--- src/rtl/cjb_nbit_skid_reg_v.sv ---
// n-bit pipeline stage with valid/ready handshake and a one-entry skid buffer.
// in_ready is registered, so out_ready never reaches in_ready combinationally.
module cjb_nbit_skid_reg_v #(
   parameter int unsigned        n          = 8,
   parameter logic [n-1:0]       RESET_DATA = '0
) (
   input  logic         Clock,
   input  logic         Resetn,
   input  logic         flush,
   input  logic [n-1:0] in_data,
   input  logic         in_valid,
   output logic         in_ready,
   output logic [n-1:0] out_data,
   output logic         out_valid,
   input  logic         out_ready,
   output logic [1:0]   occupancy
);

   typedef enum logic [1:0] {
      EMPTY = 2'd0,
      ONE   = 2'd1,
      TWO   = 2'd2
   } state_t;

   state_t         state_r;
   state_t         state_s;
   logic [n-1:0]   main_r;
   logic [n-1:0]   main_s;
   logic [n-1:0]   skid_r;
   logic [n-1:0]   skid_s;
   logic           in_ready_r;
   logic           out_valid_r;
   logic [1:0]     occupancy_r;
   logic           accept_s;
   logic           emit_s;

   assign accept_s  = in_valid & in_ready_r;
   assign emit_s    = out_valid_r & out_ready;

   assign in_ready  = in_ready_r;
   assign out_valid = out_valid_r;
   assign out_data  = main_r;
   assign occupancy = occupancy_r;

   // Next state and data registers; flush outranks both accept and emit.
   always_comb begin
      state_s = state_r;
      main_s  = main_r;
      skid_s  = skid_r;
      if (flush) begin
         state_s = EMPTY;
         main_s  = RESET_DATA;
         skid_s  = RESET_DATA;
      end else begin
         case (state_r)
            EMPTY: begin
               if (accept_s) begin
                  state_s = ONE;
                  main_s  = in_data;
               end else begin
                  state_s = EMPTY;
               end
            end
            ONE: begin
               if (accept_s && emit_s) begin
                  state_s = ONE;
                  main_s  = in_data;
               end else if (accept_s) begin
                  state_s = TWO;
                  skid_s  = in_data;
               end else if (emit_s) begin
                  state_s = EMPTY;
                  main_s  = RESET_DATA;
               end else begin
                  state_s = ONE;
               end
            end
            TWO: begin
               // in_ready is low here, so only an emit can move the state
               if (emit_s) begin
                  state_s = ONE;
                  main_s  = skid_r;
                  skid_s  = RESET_DATA;
               end else begin
                  state_s = TWO;
               end
            end
            default: begin
               state_s = EMPTY;
               main_s  = RESET_DATA;
               skid_s  = RESET_DATA;
            end
         endcase
      end
   end

   // State and storage registers.
   always_ff @(posedge Clock or negedge Resetn) begin
      if (!Resetn) begin
         state_r <= EMPTY;
         main_r  <= RESET_DATA;
         skid_r  <= RESET_DATA;
      end else begin
         state_r <= state_s;
         main_r  <= main_s;
         skid_r  <= skid_s;
      end
   end

   // Handshake and occupancy outputs, registered from the next state.
   always_ff @(posedge Clock or negedge Resetn) begin
      if (!Resetn) begin
         in_ready_r  <= 1'b1;
         out_valid_r <= 1'b0;
         occupancy_r <= 2'd0;
      end else begin
         in_ready_r  <= (state_s != TWO);
         out_valid_r <= (state_s != EMPTY);
         case (state_s)
            EMPTY:   occupancy_r <= 2'd0;
            ONE:     occupancy_r <= 2'd1;
            TWO:     occupancy_r <= 2'd2;
            default: occupancy_r <= 2'd0;
         endcase
      end
   end

endmodule

--- config.mk ---
export PLATFORM = ihp-sg13g2
export DESIGN_NAME = cjb_nbit_skid_reg_v
export DESIGN_NICKNAME = d
export VERILOG_FILES = /design/src/rtl/cjb_nbit_skid_reg_v.sv
export SDC_FILE = /design/constraint.sdc
export NUM_CORES = 1
export LEC_CHECK = 0
export ABC_AREA = 1
export BUFFER_PORTS_ARGS = -buffer_cell sg13g2_buf_2
export CAP_MARGIN = 20
export CORE_MARGIN = 18
export CORE_UTILIZATION = 40
export CTS_CLUSTER_SIZE = 4
export DETAILED_ROUTE_END_ITERATION = 16
export PLACE_DENSITY = 0.71
export SYNTH_ARGS = -nofsm -noshare
export SYNTH_HDL_FRONTEND = slang
export SYNTH_SLANG_ARGS = --single-unit
--- constraint.sdc ---
create_clock -name Clock -period 2.3 [get_ports Clock]
set_clock_uncertainty 0.05 [all_clocks]
set_input_delay 0.115 -clock Clock [delete_from_list [all_inputs] [get_ports Clock]]
set_output_delay 0.115 -clock Clock [all_outputs]
set_load 0.1 [all_outputs]
==> results of run 1 <==
-- power by group through the flow --
stage                     Clock (µW)  Combinational (µW)  Sequential [µW]
after floorplan                    0                94.7              687
after global placement             0                 284              565
after detailed placement           0                 287              566
after CTS                        158                 288              561
after global routing             174                 306              563
final                            155                 286              560
-- synth_stat cells (all sizes together) --
| master | count | area, µm² |
|---|---|---|
| nor2b | 7 | 63.5 |
| dfrbpq | 20 | 980 |
| o21ai | 1 | 9.07 |
| nand4 | 1 | 10.9 |
| inv | 12 | 67.1 |
| nand2 | 70 | 530 |
| a21oi | 2 | 23.6 |
| nand2b | 3 | 27.2 |
| nor3 | 2 | 25.4 |
| nor2 | 10 | 94.3 |
| nand3 | 18 | 163 |
-- cells by family after synthesis --
group                  after synthesis  synth area share, %
AO/OA/AOI/OAI                        3                 1.64
flip-flops                          20                 49.1
AND/OR/NAND/NOR                    111                 45.9
buffers and inverters               12                 3.37
-- area by class of cell --
type,instances,area (µm²),area share (%)
Multi-Input combinational cell,114,947,40.7
Sequential cell,20,980,42.1
Timing Repair Buffer,30,261,11.2
Inverter,12,67.1,2.88
Clock buffer,5,72.6,3.12
-- critical path: stages (launching register included) --
cell and delay [ns]:
dfrbpq_1 0.25, inv_1 0.08, nor3_1 0.20, a21oi_2 0.15, buf_1 0.13, nand2_2 0.09
nand2_1 0.07, nand2_1 0.04
-- cells in the final DEF, fill, tap and decap left out, types with 3 or more instances in the layout --
cell type / Yosys / final
inv_1: 11 / 11
nand2_2: 6 / 6
nand2_1: 64 / 64
nand2b_1: 3 / 3
buf_1: 0 / 6
nor2_1: 4 / 4
nor2_2: 6 / 6
buf_2: 0 / 24
dfrbpq_1: 20 / 20
buf_4: 0 / 5
nor2b_1: 7 / 7
nand3_1: 18 / 18
-- worst min-delay path by stage --
stage,startpoint,to,slack (ns),cells after the start
floorplan,Resetn,in_ready,0.16,0
global placement,out_data[6],out_data[6],0.23,2
detailed placement,skid_r[5],skid_r[5],0.23,2
CTS,Resetn,skid_r[4],0.11,1
global route,Resetn,skid_r[4],0.10,1
finish,Resetn,skid_r[4],0.10,1
-- per-layer routing --
layer	track usage (%)	vias up
Metal1	-	544
Metal2	13.0	464
Metal3	7.32	18
Metal4	0	0
Metal5	0	-
-- state kept, by name (all words and copies together), names as in the netlist --
signal / flops
skid_r: 8
occupancy: 1
out_data: 8
state_r: 1
out_valid: 1
in_ready: 1
-- per-stage QoR --
step	utilization [%]	instance area (µm²)	hold slack [ns]	setup WS, ns
floorplan	-	1990	0.162	0.914
global placement	47.3	2260	0.225	1.16
detailed placement	47.3	2260	0.230	1.13
CTS	48.8	2330	0.106	1.12
global route	48.8	2330	0.105	1.00
finish	48.8	2330	0.103	1.13
==> reports/metrics.cfg, run 1 <==
[detailed_routing]
ant_nets=0
wl_metal3_um=1600
wl_um=3690
detail_route.vias_per_cell=5.67
first_pass_iters=4
wl_per_cell_um=20.4
vias=1026
routed.top_layer=Metal4
wl_metal2_um=2030
metal4_length_um=60
drtIter0Drc=58
route.detailed.drc=0

[placed_design]
routabilityCongestion=0.459
dp_hpwl_um=2960
place_inst=176
portBuffers=24

[cts]
tritoncts.num_buffers=5
cts_buffer_depth=2
cts_resized=0
cts_setup_buffers=0
root_buffer=buf_4
clock_latency_ns=0.19
htree_levels=2
ctsHoldBuffers=0
clkSinkCount=20
cts_tree=built
clk_pin_slew_worst_paths_ns=0.04

[setup_path]
cp.required_ns=2.32
reg2reg_to=skid_r[4]
startpoint_type=flip-flop
crit_arrival_ns=1.19
crit_type=flip-flop to flip-flop
timing.rr.start=state_r[0]
critPathCapture=skid_r[4]
r2r_slack_ns=1.13
end_kind=flip-flop
path_max_fanout=8
ff2ff_path_depth=7
crit_start=state_r[0]

[outcome]
outcome=completed

[power]
clockPowerShare_pct=15.5
power.switching_uw=317
swShare_pct=31.7
seq_power_share_pct=56.0
p_per_area_nw_per_um2=430
p_leak_uw=0.164
p_int_uw=684
comb_power_share_pct=28.6
peakVddDrop_uv=4850
p_total_uw=1000

[grt]
gr-usage-all-layers_pct=4.90
antenna_found_initial=0
grt_pass1_wl_um=6020
overflow=0
grt_max_degree=9
grt_pass1_vias=1026

[sta]
worst_slew_pin_slew_ns=0.238
fin_crit_ns=1.17
period_share_pct=50.9
finalHoldViolCount=0
fmax_mhz=854
drv_fanout=0
report.final.slew_viol_count=0
rsz0062_at_grt=false
finalSetupViolations=0
relSlewSlack_pct=90.5
final.setup.tns_ns=0

[synth]
syn-cell-area_um2=1990
ys_seq_area_share_pct=49.1
syn_inst=146
syn_nets=159
ys_types=16
yosysWarningCount=1
synth-seq-cells=20
syn_avg_cell_area_um2=13.7

[die]
dieArea_um2=11400
start_util_pct=41.8
fp.dieH_um=107
num_rows=18
die_w_um=107
num_tap_cells=0
ios=25
core_um2=4770

[final_layout]
final_cells=181
num_antenna_cells=0
drive_above_1_share_pct=24.3
fillers=288
finalNetCount=196
area_delta_synth_final_pct=16.7

[job]
max-cap-violations=0

[worst_hold_path]
min_path_type=input port to asynchronous set/reset pin

Power figures use the tool's default switching activity.
==> inputs of run 2 (changes only) <==
PLACE_DENSITY = 0.74   (was 0.71)
clock period = 0.9 ns   (was 2.3 ns; I/O delays follow)
==> run 2 against run 1 <==
  * The run now ends with setup timing unresolved
  * Clock power rose to 2.9 times the previous value
  * Worst setup slack worse by 1.2 ns
  * Sequential power rose to 2.6 times the previous value
  * Critical endpoint is now skid_r[0]
  * Final area up 12%
  * Maximum frequency up 22%
  * Power grew to 2.7 times the previous value
  * Via count rose by 4.9%
  * Non-clock buffer count rose by 14
  * Clock-buffer cell count increased by 3
==> reports/metrics.cfg, run 2 (same netlist as run 1, synthesis figures left out) <==
[outcome]
outcome=complete, but fails checks  ; was completed
violations=setup timing

[setup_path]
crit_slowest_cell=dfrbpq_2  ; was dfrbpq_1
crit_type=flip-flop to flip-flop  ; unchanged
crit_family=simple AND/OR/NAND/NOR gates  ; unchanged
crit_path_max_incr_delay_ns=0.22  ; was 0.25 ns
startpoint_type=flip-flop  ; unchanged
end_kind=flip-flop  ; unchanged
cp.required_ns=0.93  ; was 2.32 ns
crit_buf_inv=0  ; was 2
path_cells=nand3_1 -> nor2_2 -> a21oi_2 -> nand2_2 -> nand2_1 -> nand2_1  ; was inv_1 -> nor3_1 -> a21oi_2 -> buf_1 -> nand2_2 -> nand2_1 -> nand2_1
crit_arrival_ns=0.99  ; was 1.19 ns
path_max_fanout=8  ; unchanged
crit_top_cell=nand2_1  ; unchanged

[cts]
clkSinkCount=20  ; unchanged
clock_latency_ns=0.19  ; about the same
cts_tree=built  ; unchanged
cts_buffer_depth=2  ; unchanged
root_buffer=buf_4  ; unchanged
ctsHoldBuffers=0  ; unchanged
htree_levels=2  ; unchanged
tritoncts.num_buffers=5  ; unchanged
clk_pin_slew_worst_paths_ns=0.04  ; about the same

[sta]
worst_slew_pin_slew_ns=0.230  ; was 0.238 ns
final.setup.tns_ns=-0.851  ; was 0 ns
fmax_mhz=1040  ; was 854 MHz
drv_fanout=0  ; unchanged
finalSetupViolations=16  ; was 0
rsz0062_at_grt=true  ; was false
report.final.slew_viol_count=0  ; unchanged
finalHoldViolCount=0  ; unchanged
period_share_pct=107  ; was 50.9%
relSlewSlack_pct=90.8  ; was 90.5%
setup_ws_ns=-0.0640  ; was 1.13 ns
fin_crit_ns=0.964  ; was 1.17 ns

[grt]
gr-usage-all-layers_pct=5.77  ; was 4.90%
grt_max_degree=9  ; unchanged
grt_pass1_wl_um=6750  ; was 6020 µm
antenna_found_initial=0  ; unchanged
overflow=0  ; unchanged
grt_pass1_vias=1098  ; was 1026

[die]
core_um2=4770  ; unchanged
num_rows=18  ; unchanged
die_w_um=107  ; unchanged
fp.dieH_um=107  ; unchanged
start_util_pct=41.8  ; unchanged
ios=25  ; unchanged
dieArea_um2=11400  ; unchanged
num_tap_cells=0  ; unchanged

[final_layout]
multi_input_area_um2=1020  ; was 947 µm²
finalNetCount=210  ; was 196
final_cells=198  ; was 181
final_cell_mix=50 x nand2_1, 30 x buf_2, 20 x nand2_2, 18 x nand3_1, 17 x dfrbpq_1  ; was 64 x nand2_1, 24 x buf_2, 20 x dfrbpq_1, 18 x nand3_1, 11 x inv_1
drive_above_1_share_pct=38.9  ; was 24.3%
fillers=285  ; was 288
num_antenna_cells=0  ; unchanged
area_delta_synth_final_pct=30.3  ; was 16.7%
seq_area_um2=985  ; was 980 µm²
final_core_util_pct=54.5  ; was 48.8%
final_common_cell=nand2_1  ; unchanged

[detailed_routing]
route.detailed.drc=0  ; unchanged
ant_nets=0  ; unchanged
drtIter0Drc=88  ; was 58
wl_metal2_um=2450  ; was 2030 µm
metal4_length_um=178  ; was 60 µm
wl_um=4350  ; was 3690 µm
wl_per_cell_um=22.0  ; was 20.4 µm
wl_metal3_um=1720  ; was 1600 µm
vias=1076  ; was 1026
first_pass_iters=4  ; unchanged
detail_route.vias_per_cell=5.43  ; was 5.67

[power]
p_leak_uw=0.148  ; was 0.164 µW
comb_power_share_pct=31.2  ; was 28.6%
p_per_area_nw_per_um2=1060  ; was 430 nW/µm²
peakVddDrop_uv=17200  ; was 4850 µV
p_int_uw=1870  ; was 684 µW
power.switching_uw=885  ; was 317 µW
swShare_pct=32.2  ; was 31.7%
seq_power_share_pct=52.5  ; was 56.0%
clockPowerShare_pct=16.3  ; was 15.5%

[placed_design]
dp_hpwl_um=3100  ; was 2960 µm
portBuffers=24  ; unchanged
routabilityCongestion=0.476  ; was 0.459
place_inst=181  ; was 176

[job]
max-cap-violations=0  ; unchanged

[worst_hold_path]
min_path_type=input port to asynchronous set/reset pin  ; unchanged

## run 2: changes by cell type in the layout (fill, tap and decap cells not counted), sizes merged
cell / before / now
buf: 35 / 52
## run 2: metal layers
layer	part of all wire, %	vias to the layer above	track usage, %
Metal3	39	27	8.14
Metal2	56	474	15.9
Metal1	-	575	-
Metal5	0	-	0
Metal4	4.1	0	0
## run 2: layout make-up
type                       instances  share of cell area [%]
clock buffer                       8                    3.63
inverter                          12                    3.14
timing repair buffer              44                    16.2
sequential                        20                    37.9
multi-input combinational        114                    39.1
## run 2: worst paths after layout
check                        startpoint          end  slack (ns)  depth (start not counted)
max                        occupancy[1]    skid_r[0]       -0.06                          6
min                              Resetn    out_valid        0.05                          1
max reg2reg                occupancy[1]    skid_r[0]       -0.06                          6
min reg2reg                 out_data[6]  out_data[6]        0.24                          2
max in group asynchronous        Resetn  out_data[3]        0.45                          2
min in group Clock           in_data[2]    skid_r[2]        0.06                          4
## run 2: stage by stage
step / area (µm²) / setup slack [ns] / hold slack (ns) / power [µW]
finish: 2600 / -0.0640 / 0.0483 / 2750
global route: 2600 / -0.164 / 0.0380 / 2870
CTS: 2520 / -0.0274 / 0.0442 / 2720
detailed placement: 2350 / -0.0680 / 0.227 / 2240
global placement: 2350 / -0.0387 / 0.226 / 2220
floorplan: 2020 / -0.258 / 0.0920 / 2010
## run 2: repair_timing
action                                  4_1_cts  5_1_grt
setup buffers                                 7        3
pin swaps                                     8       10
endpoints found under the setup margin       16       20
gates resized for setup                       6       15
## run 2: power groups by stage
| stage | sequential (µW) | combinational [µW] | clock, µW |
|---|---|---|---|
| after floorplan | 1760 | 249 | 0 |
| after global placement | 1450 | 770 | 0 |
| after detailed placement | 1450 | 782 | 0 |
| after CTS | 1440 | 815 | 464 |
| after global routing | 1450 | 921 | 499 |
| final | 1440 | 859 | 449 |
==> inputs of run 3 (changes only) <==
SKIP_CTS_REPAIR_TIMING = 1   (was unset)
==> run 3 against run 2 <==
  * The flow still finishes with violations (setup timing)
  * Sequential share of layout area down 0.75 points
  * Combinational power is 3.3% higher
  * Final cell count increased by 1.0%
  * Register-to-register slack got worse by 0.05 ns
  * Critical path depth rose by 3
  * Wire length decreased by 0.21%
  * Utilization up 1.1 points
==> reports/metrics.cfg, run 3 (same netlist as run 1, synthesis figures left out) <==
[detailed_routing]
drtIter0Drc=61  ; was 88
detail_route.vias_per_cell=5.66  ; was 5.43
metal4_length_um=171  ; was 178 µm
wl_metal3_um=1770  ; was 1720 µm
ant_nets=0  ; unchanged
wl_um=4340  ; was 4350 µm
vias=1132  ; was 1076
first_pass_iters=4  ; unchanged
wl_metal2_um=2390  ; was 2450 µm
route.detailed.drc=0  ; unchanged
wl_per_cell_um=21.7  ; was 22.0 µm

[sta]
fmax_mhz=988  ; was 1040 MHz
fin_crit_ns=1.01  ; was 0.964 ns
report.final.slew_viol_count=0  ; unchanged
finalHoldViolCount=0  ; unchanged
finalSetupViolations=17  ; was 16
worst_slew_pin_slew_ns=0.223  ; was 0.230 ns
setup_ws_ns=-0.112  ; was -0.0640 ns
drv_fanout=0  ; unchanged
rsz0062_at_grt=true  ; unchanged
relSlewSlack_pct=91.1  ; was 90.8%
holdWs_ns=0.0479  ; was 0.0483 ns
period_share_pct=112  ; was 107%

[placed_design]
routabilityCongestion=0.476  ; unchanged
dp_hpwl_um=3100  ; unchanged
portBuffers=24  ; unchanged

[final_layout]
final_core_util_pct=55.6  ; was 54.5%
final_common_cell=nand2_1  ; unchanged
finalNetCount=212  ; was 210
drive_above_1_share_pct=39.5  ; was 38.9%
area_delta_synth_final_pct=32.9  ; was 30.3%
num_antenna_cells=0  ; unchanged
final_cell_mix=47 x nand2_1, 27 x buf_2, 23 x nand2_2, 18 x nand3_1, 17 x dfrbpq_1  ; was 50 x nand2_1, 30 x buf_2, 20 x nand2_2, 18 x nand3_1, 17 x dfrbpq_1

[setup_path]
r2r_slack_ns=-0.11  ; was -0.06 ns
path_cells=inv_2 -> nand3_1 -> nor2_2 -> inv_1 -> nand2_2 -> nor2_2 -> buf_8 -> nand2_1 -> nand2_1  ; was nand3_1 -> nor2_2 -> a21oi_2 -> nand2_2 -> nand2_1 -> nand2_1
cp.required_ns=0.93  ; about the same
reg2reg_to=out_data[2]  ; was skid_r[0]
crit_arrival_ns=1.04  ; was 0.99 ns
crit_slowest_cell=dfrbpq_2  ; unchanged
path_max_fanout=8  ; unchanged
end_kind=flip-flop  ; unchanged
crit_family=simple AND/OR/NAND/NOR gates  ; unchanged
timing.rr.start=state_r[0]  ; was occupancy[1]
crit_type=flip-flop to flip-flop  ; unchanged
startpoint_type=flip-flop  ; unchanged
ff2ff_path_depth=9  ; was 6
crit_path_max_incr_delay_ns=0.20  ; was 0.22 ns
crit_buf_inv=3  ; was 0

[worst_hold_path]
min_path_type=input port to asynchronous set/reset pin  ; unchanged

[grt]
grt_pass1_vias=1060  ; was 1098
overflow=0  ; unchanged
grt_max_degree=9  ; unchanged
grt_pass1_wl_um=6470  ; was 6750 µm
gr-usage-all-layers_pct=5.53  ; was 5.77%
antenna_found_initial=0  ; unchanged

[outcome]
outcome=complete, but fails checks  ; unchanged
violations=setup timing  ; unchanged

[cts]
tritoncts.num_buffers=5  ; unchanged
htree_levels=2  ; unchanged
clock_latency_ns=0.19  ; about the same
cts_tree=built  ; unchanged
clkSinkCount=20  ; unchanged
clk_pin_slew_worst_paths_ns=0.04  ; about the same
cts_buffer_depth=2  ; unchanged
root_buffer=buf_4  ; unchanged

[power]
p_leak_uw=0.147  ; was 0.148 µW
p_per_area_nw_per_um2=1050  ; was 1060 nW/µm²
peakVddDrop_uv=17300  ; was 17200 µV

[die]
num_tap_cells=0  ; unchanged
ios=25  ; unchanged
dieArea_um2=11400  ; unchanged
die_w_um=107  ; unchanged
start_util_pct=41.8  ; unchanged
core_um2=4770  ; unchanged
fp.dieH_um=107  ; unchanged
num_rows=18  ; unchanged

[job]
max-cap-violations=0  ; unchanged

==> run 3: changes by cell type in the layout (fill, tap and decap cells not counted), moves of 2 or more <==
cell / change
buf_1: +2
nand2_2: +3
buf_2: -3
buf_8: +2
nand2_1: -3
==> run 3: layout make-up <==
cell class | instances | area, µm²
fill | 279 | 2120
multi-input combinational | 114 | 1020
sequential | 20 | 985
timing repair buffer | 46 | 470
clock buffer | 8 | 94.3
inverter | 12 | 78.0
==> run 3: power by group <==
part	switching [µW]	total [µW]	internal, µW
sequential	56.8	1440	1380
combinational	628	887	258
clock	210	452	242
total	895	2780	1880
==> run 3: through the flow <==
| step | setup slack (ns) | instance area (µm²) | cells | power [µW] | TNS, ns |
|---|---|---|---|---|---|
| 2_1_floorplan | -0.258 | 2020 | 146 | 2010 | -3.49 |
| 3_5_place_dp | -0.0680 | 2350 | 181 | 2240 | -0.639 |
| 5_1_grt | -0.165 | 2650 | 200 | 2890 | -2.57 |
| 3_3_place_gp | -0.0387 | 2350 | 181 | 2220 | -0.341 |
| 4_1_cts | -0.0939 | 2450 | 189 | 2690 | -1.04 |
| 6_report | -0.112 | 2650 | 200 | 2780 | -1.49 |
==> run 3: how the worst max path moves through the flow <==
stage,startpoint,to,depth (start not counted)
floorplan,occupancy[1],out_data[0],7
finish,state_r[0],out_data[2],9
detailed placement,state_r[0],out_data[2],7
CTS,state_r[0],out_data[2],7
global route,state_r[0],out_data[2],9
global placement,state_r[0],out_data[3],7
==> run 3: routing by layer <==
metal | part of all wire (%) | track usage, % | up-vias
Metal5 | 0.046 | 0 | -
Metal2 | 55 | 15.0 | 509
Metal4 | 3.9 | 0 | 2
Metal3 | 41 | 8.04 | 41
Metal1 | - | - | 580
